==> src/rtl/fifo_drain_arbiter_pkg.sv <==
// rtl/fifo_drain_arbiter_pkg.sv - shared state encoding, width helper and channel-id type
package fifo_drain_arbiter_pkg;

    // Scheduler states: arbitrate, drain one channel, pulse the FIFO clear.
    typedef enum logic [1:0] {
        ST_IDLE  = 2'd0,
        ST_BURST = 2'd1,
        ST_CLEAR = 2'd2
    } state_e;

    localparam int MAX_CH = 16;

    // Number of bits needed to encode 'value' distinct codes (0 for value <= 1).
    function automatic int clog2(input int value);
        int result;
        result = 0;
        for (int v = value - 1; v > 0; v = v >> 1) begin
            result++;
        end
        return result;
    endfunction

    localparam int CH_ID_W = clog2(MAX_CH);

    // Wide enough for any channel index the block supports.
    typedef logic [CH_ID_W-1:0] ch_id_t;

endpackage

==> src/rtl/fifo_drain_arbiter_rr_pick.sv <==
// rtl/fifo_drain_arbiter_rr_pick.sv - combinational round-robin channel selector
module fifo_drain_arbiter_rr_pick
    import fifo_drain_arbiter_pkg::*;
#(
    parameter int NUM_CH = 4,
    parameter int CH_W   = clog2(NUM_CH)
) (
    input  logic [NUM_CH-1:0] req_i,
    input  logic [CH_W-1:0]   last_i,
    output logic              valid_o,
    output logic [CH_W-1:0]   idx_o
);

    ch_id_t cand;

    // Scan from furthest to nearest offset after 'last' so the nearest requester wins;
    // the modulo keeps the wrap correct for non-power-of-two channel counts.
    always_comb begin
        valid_o = 1'b0;
        idx_o   = '0;
        cand    = '0;
        for (int k = NUM_CH; k >= 1; k--) begin
            cand = ch_id_t'((int'(last_i) + k) % NUM_CH);
            if (req_i[cand[CH_W-1:0]]) begin
                valid_o = 1'b1;
                idx_o   = cand[CH_W-1:0];
            end
        end
    end

endmodule

==> src/rtl/fifo_drain_arbiter.sv <==
// rtl/fifo_drain_arbiter.sv - round-robin burst drain of show-ahead FIFOs into one tagged stream
module fifo_drain_arbiter
    import fifo_drain_arbiter_pkg::*;
#(
    parameter int DATA_WIDTH   = 8,
    parameter int NUM_CH       = 4,
    parameter int BURST_LEN    = 8,
    parameter int CLEAR_CYCLES = 4
) (
    input  logic                         rdclk,
    input  logic                         clear_n,
    input  logic [NUM_CH-1:0]            ch_en,
    input  logic                         flush,
    input  logic [NUM_CH-1:0]            rdempty,
    input  logic [NUM_CH*DATA_WIDTH-1:0] q,
    output logic [NUM_CH-1:0]            rdreq,
    output logic                         fifo_clear,
    output logic [DATA_WIDTH-1:0]        out_data,
    output logic [clog2(NUM_CH)-1:0]     out_ch,
    output logic                         out_valid,
    input  logic                         out_ready,
    output logic                         busy
);

    localparam int CH_W  = clog2(NUM_CH);
    localparam int CNT_W = clog2(BURST_LEN + 1);
    localparam int CLR_W = clog2(CLEAR_CYCLES + 1);

    state_e                state_q;
    logic [CH_W-1:0]       sel_q;
    logic [CH_W-1:0]       last_q;
    logic [CNT_W-1:0]      cnt_q;
    logic [CLR_W-1:0]      clr_cnt_q;
    logic                  flush_pend_q;
    logic [DATA_WIDTH-1:0] out_data_q;
    logic [CH_W-1:0]       out_ch_q;
    logic                  out_valid_q;
    logic                  fifo_clear_q;

    logic                  load;
    logic                  pop;
    logic                  flush_req;
    logic                  sel_avail;
    logic                  pick_valid;
    logic [CH_W-1:0]       pick_idx;
    logic [NUM_CH-1:0]     req_vec;
    logic [DATA_WIDTH-1:0] sel_word;

    assign req_vec   = ch_en & ~rdempty;
    assign load      = !out_valid_q || out_ready;
    // A flush seen while the output was stalled is remembered until the clear starts.
    assign flush_req = flush || flush_pend_q;
    assign sel_avail = ch_en[sel_q] && !rdempty[sel_q];
    assign pop       = clear_n && (state_q == ST_BURST) && sel_avail && load && !flush_req;
    assign sel_word  = q[int'(sel_q) * DATA_WIDTH +: DATA_WIDTH];

    fifo_drain_arbiter_rr_pick #(
        .NUM_CH (NUM_CH),
        .CH_W   (CH_W)
    ) u_rr_pick (
        .req_i   (req_vec),
        .last_i  (last_q),
        .valid_o (pick_valid),
        .idx_o   (pick_idx)
    );

    // Pop strobe goes only to the selected channel, and only in a cycle that loads a word.
    always_comb begin
        rdreq = '0;
        if (pop) begin
            rdreq[sel_q] = 1'b1;
        end
    end

    // Scheduler FSM with the output register, burst counter and clear timer.
    always_ff @(posedge rdclk) begin
        if (!clear_n) begin
            state_q      <= ST_IDLE;
            sel_q        <= '0;
            last_q       <= CH_W'(NUM_CH - 1);
            cnt_q        <= '0;
            clr_cnt_q    <= '0;
            flush_pend_q <= 1'b0;
            out_data_q   <= '0;
            out_ch_q     <= '0;
            out_valid_q  <= 1'b0;
            fifo_clear_q <= 1'b0;
        end else begin
            if (pop) begin
                out_data_q  <= sel_word;
                out_ch_q    <= sel_q;
                out_valid_q <= 1'b1;
            end else if (load) begin
                out_valid_q <= 1'b0;
            end

            case (state_q)
                ST_IDLE, ST_BURST: begin
                    if (flush_req) begin
                        if (load) begin
                            state_q      <= ST_CLEAR;
                            clr_cnt_q    <= CLR_W'(CLEAR_CYCLES);
                            fifo_clear_q <= 1'b1;
                            flush_pend_q <= 1'b0;
                        end else begin
                            flush_pend_q <= 1'b1;
                        end
                    end else if (state_q == ST_IDLE) begin
                        if (pick_valid) begin
                            sel_q   <= pick_idx;
                            cnt_q   <= '0;
                            state_q <= ST_BURST;
                        end
                    end else if (pop) begin
                        cnt_q <= cnt_q + 1'b1;
                        if (cnt_q == CNT_W'(BURST_LEN - 1)) begin
                            state_q <= ST_IDLE;
                            last_q  <= sel_q;
                        end
                    end else if (!sel_avail) begin
                        state_q <= ST_IDLE;
                        last_q  <= sel_q;
                    end
                end
                ST_CLEAR: begin
                    if (clr_cnt_q <= CLR_W'(1)) begin
                        state_q      <= ST_IDLE;
                        fifo_clear_q <= 1'b0;
                        last_q       <= CH_W'(NUM_CH - 1);
                    end else begin
                        clr_cnt_q <= clr_cnt_q - 1'b1;
                    end
                end
                default: begin
                    state_q <= ST_IDLE;
                end
            endcase
        end
    end

    assign out_data   = out_data_q;
    assign out_ch     = out_ch_q;
    assign out_valid  = out_valid_q;
    assign fifo_clear = fifo_clear_q;
    assign busy       = (state_q != ST_IDLE);

endmodule

==> config.mk <==
export PLATFORM = asap7
export DESIGN_NAME = fifo_drain_arbiter
export DESIGN_NICKNAME = d
export VERILOG_FILES = /design/src/rtl/fifo_drain_arbiter_pkg.sv /design/src/rtl/fifo_drain_arbiter_rr_pick.sv /design/src/rtl/fifo_drain_arbiter.sv
export SDC_FILE = /design/constraint.sdc
export NUM_CORES = 1
export LEC_CHECK = 0
export ABC_CLOCK_PERIOD_IN_PS = 370
export BUFFER_PORTS_ARGS = -buffer_cell BUFx2_ASAP7_75t_R
export CAP_MARGIN = 10
export CORE_MARGIN = 1
export CORE_UTILIZATION = 53
export CORNER = TC
export CTS_CLUSTER_DIAMETER = 5
export DETAILED_ROUTE_END_ITERATION = 12
export PLACE_DENSITY = 0.78
export SYNTH_ARGS = -nofsm -noshare
export SYNTH_HDL_FRONTEND = slang
export SYNTH_SLANG_ARGS = --single-unit
export TNS_END_PERCENT = 10
==> constraint.sdc <==
# times in ps, capacitances in fF
create_clock -name rdclk -period 370 [get_ports rdclk]
set_clock_uncertainty 5 [all_clocks]
set_input_delay 55.5 -clock rdclk [delete_from_list [all_inputs] [get_ports rdclk]]
set_output_delay 55.5 -clock rdclk [all_outputs]
set_load 5 [all_outputs]
==> load_flow_metrics.sql <==
INSERT INTO impl_metrics (metric_group, metric, value, unit) VALUES
('sta', 'rsz0062_at_grt', 'true', ''),
('clock_tree', 'clkLatencyLatePin', '53', 'ps'),
('yosys', 'synth-seq-area-share', '27.8', '%'),
('placed_design', 'dp_slack', '63.3', 'ps'),
('route', 'detail_route.iter0.violations', '67', ''),
('placed_design', 'dpl-instance-area', '32.6', 'sq um'),
('yosys', 'yosysWarningCount', '1', ''),
('yosys', 'synthesis.nets', '278', ''),
('sta', 'setup_violations', '0', ''),
('grt', 'pin_count_of_the_biggest_net_entering_global_routing', '37', ''),
('yosys', 'syn_area_per_cell', '0.116', 'sq um'),
('power_and_ir_drop', 'totalPowerFinal', '0.189', 'mW'),
('sta', 'setup_slack', '8.12', 'ps'),
('power_and_ir_drop', 'power_density', '5720', 'mW/mm^2'),
('power_and_ir_drop', 'netSwitchingFraction', '32.8', '%'),
('sta', 'max_clock_freq', '2760', 'MHz'),
('setup_path', 'timing.critical_path.cells', 'INVx4 > OR5x1 > OR3x1 > NOR2x1 > BUFx3', ''),
('clock_tree', 'clkSinkCount', '26', ''),
('yosys', 'ys_async_sr_fraction', '0', '%'),
('placed_design', 'gpl.final_weighted_congestion', '0.520', ''),
('route', 'wl_per_cell', '1.51', 'um'),
('floorplanning', 'fp-row-count', '26', ''),
('power_and_ir_drop', 'power.ir.vdd_worst', '0.00176', 'V'),
('sta', 'worst_slew_margin_rel', '64.7', '%'),
('cells_and_area', 'stdcell_area', '33.1', 'sq um'),
('cells_and_area', 'n_antenna_cell', '0', ''),
('setup_path', 'critical_path_arrival', '301', 'ps'),
('setup_path', 'crit_required', '310', 'ps'),
('floorplanning', 'design.core.area', '50.0', 'sq um'),
('power_and_ir_drop', 'power_frac_clock', '19.0', '%'),
('grt', 'global_route.overflow_total', '0', ''),
('clock_tree', 'ctsHtreeMaxLevel', '1', ''),
('power_and_ir_drop', 'cellInternalPower', '0.127', 'mW'),
('floorplanning', 'dieWidth', '9.17', 'um'),
('setup_path', 'critPathMaxFanout', '8', ''),
('setup_path', 'worst_path_largest_cell_delay', '81', 'ps'),
('cells_and_area', 'area_growth_syn_to_layout', '21.4', '%'),
('route', 'drt-total-wl', '524', 'um'),
('yosys', 'ys_ff_latch', '26', ''),
('sta', 'fin_hold_viols', '0', ''),
('cells_and_area', 'fill_cells', '288', ''),
('power_and_ir_drop', 'power.sequential.fraction', '47.6', '%'),
('setup_path', 'timing.critical_path.slowest_stage_cell', 'DFFHQNx2', ''),
('route', 'route.antenna.remaining_nets', '0', ''),
('sta', 'time_the_final_worst_path_needs_with_i_o_delays_and_setup', '362', 'ps'),
('placed_design', 'port_buffers', '60', ''),
('yosys', 'ys.flop_type', 'DFFHQNx1', ''),
('grt', 'via_count_of_the_first_global_routing_pass', '2082', ''),
('power_and_ir_drop', 'power.net_switching', '0.0620', 'mW'),
('sta', 'report.final.slew_viol_count', '0', ''),
('cells_and_area', 'share_of_the_core_filled_with_cells_in_the_final_layout', '66.1', '%'),
('floorplanning', 'initial_utilization', '54.5', '%'),
('yosys', 'combined_area_of_all_synthesized_cells', '27.3', 'sq um'),
('route', 'detail_route.drc_violations', '0', ''),
('setup_path', 'path_buf_inv', '2', ''),
('clock_tree', 'cts-root-to-sink-buffers', '2', ''),
('clock_tree', 'clockRootBuffer', 'BUFx2', ''),
('outcome', 'run_status', 'finished clean', ''),
('setup_path', 'end_kind', 'primary output', ''),
('worst_hold_path', 'min_path_type', 'in2reg', ''),
('floorplanning', 'top_level_i_o_count', '61', ''),
('cells_and_area', 'final_net_count', '339', ''),
('route', 'post_drt_via_cell_ratio', '6.42', ''),
('power_and_ir_drop', 'p_comb_share', '33.4', '%'),
('placed_design', 'detailedPlacementHpwl', '420', 'um'),
('sta', 'tightest_slew', '113', 'ps'),
('yosys', 'postSynthCellCount', '234', ''),
('setup_path', 'cpLargestDelayFamily', 'simple AND/OR/NAND/NOR gates', ''),
('floorplanning', 'die_span_in_y', '9.17', 'um'),
('cells_and_area', 'drive_gt1_share', '46.6', '%'),
('setup_path', 'criticalPathCategory', 'reg2out', '');
[cell usage after synthesis, drive strengths merged, types with 3 or more instances]
cell type  number  share of area [%]
NOR3            5                4.4
AO21            8                2.6
OR4             3                1.1
AO221           3                1.6
BUF            13                4.3
INV            44                7.3
OA21            8                3.0
AND2            8                2.6
OR2             3               0.96
NAND2          30                9.6
NOR2            7                2.2
DFFHQN         26                 28
OA211          34                 15
OR3             6                1.9
OAI21          11                4.7
AND3           13                4.2
[metal layers]
metal / vias up / share of wire (%) / wire, um / track usage [%]
M4: 43 / 6.5 / 34 / 2.06
M3: 121 / 48 / 251 / 15.4
M1: 918 / - / - / -
M7: - / 0 / 0 / 0
M5: 0 / 6.1 / 32 / 3.55
M2: 1140 / 39 / 205 / 17.2
M6: 0 / 0 / 0 / 0
[layout make-up]
class / count / area (sq um) / share of cell area, %
clock buffers: 3 / 0.219 / 0.661
multi-input cells: 151 / 16.5 / 49.9
well taps: 52 / 1.52 / 4.58
clock inverters: 1 / 0.0729 / 0.220
flip-flops and latches: 26 / 7.60 / 23.0
inverters: 44 / 1.98 / 5.99
repair buffers: 69 / 5.19 / 15.7
[state kept, by name (all words and copies together), names as in the netlist]
name,count
sel_q,2
last_q,2
clr_cnt_q,3
state_q,2
fifo_clear,1
out_data,8
flush_pend_q,1
out_valid,1
cnt_q,4
out_ch,2
[cells by family (layout without fill, tap and decap cells)]
group / Yosys count / count (layout) / synth area share [%]
XOR/XNOR: 1 / 1 / 0.589
AND/OR/NAND/NOR: 78 / 78 / 28.3
flip-flops: 26 / 26 / 27.8
AO/OA/AOI/OAI: 72 / 72 / 31.7
buffers and inverters: 57 / 117 / 11.6
[tightest hold or removal path, cell delays in order]
cell    delay, ps
BUFx2          17
NOR2x1         11
OA21x2         24
[path summary, 6_finish.rpt]
path / from / to / slack [ps] / cells after the start
max: state_q[1] / rdreq[1] / 8 / 5
min reg2reg: fifo_clear / fifo_clear / 62 / 2
min: out_ready / out_valid / 27 / 3
max reg2reg: out_valid / cnt_q[2] / 77 / 5
[per-stage QoR]
stage | std cells | TNS (ps)
floorplan | 234 | 0
global placement | 340 | 0
detailed placement | 340 | 0
CTS | 344 | 0
global route | 346 | -1.19
finish | 346 | 0
[placed cells by master (no fill, tap or decap)]
master / n
INVx2: 1
BUFx3: 11
AO21x1: 8
XOR2x2: 1
NOR3x2: 3
DFFHQNx1: 25
OR3x1: 6
AND2x2: 8
OA21x2: 8
NOR3x1: 2
INVx1: 42
AOI21x1: 2
INVx3: 1
INVx4: 1
AO32x1: 1
OR4x1: 3
OR2x2: 3
AND5x1: 1
AO221x1: 3
AOI211x1: 1
AO31x2: 1
NOR2x1: 7
BUFx2: 61
NAND2x1: 30
AO211x2: 2
DFFHQNx2: 1
OAI21x1: 11
OR5x1: 1
AND4x1: 1
OA211x2: 34
OA31x2: 1
AND3x1: 13
[power groups by stage]
stage | sequential, mW | clock, mW | combinational, mW
after CTS | 0.0902 | 0.0361 | 0.0628
final | 0.0901 | 0.0358 | 0.0632
after global placement | 0.0940 | 0 | 0.0622
after detailed placement | 0.0940 | 0 | 0.0626
after global routing | 0.0903 | 0.0382 | 0.0665
after floorplan | 0.0937 | 0 | 0.0499
[what timing repair did]
action                                  4_1_cts  5_1_grt
hold buffers                                  0        0
endpoints found under the setup margin        1        2
setup buffers                                 0        2
pin swaps                                     0        2
gates resized for setup                       1        2
Power figures use the tool's default switching activity.
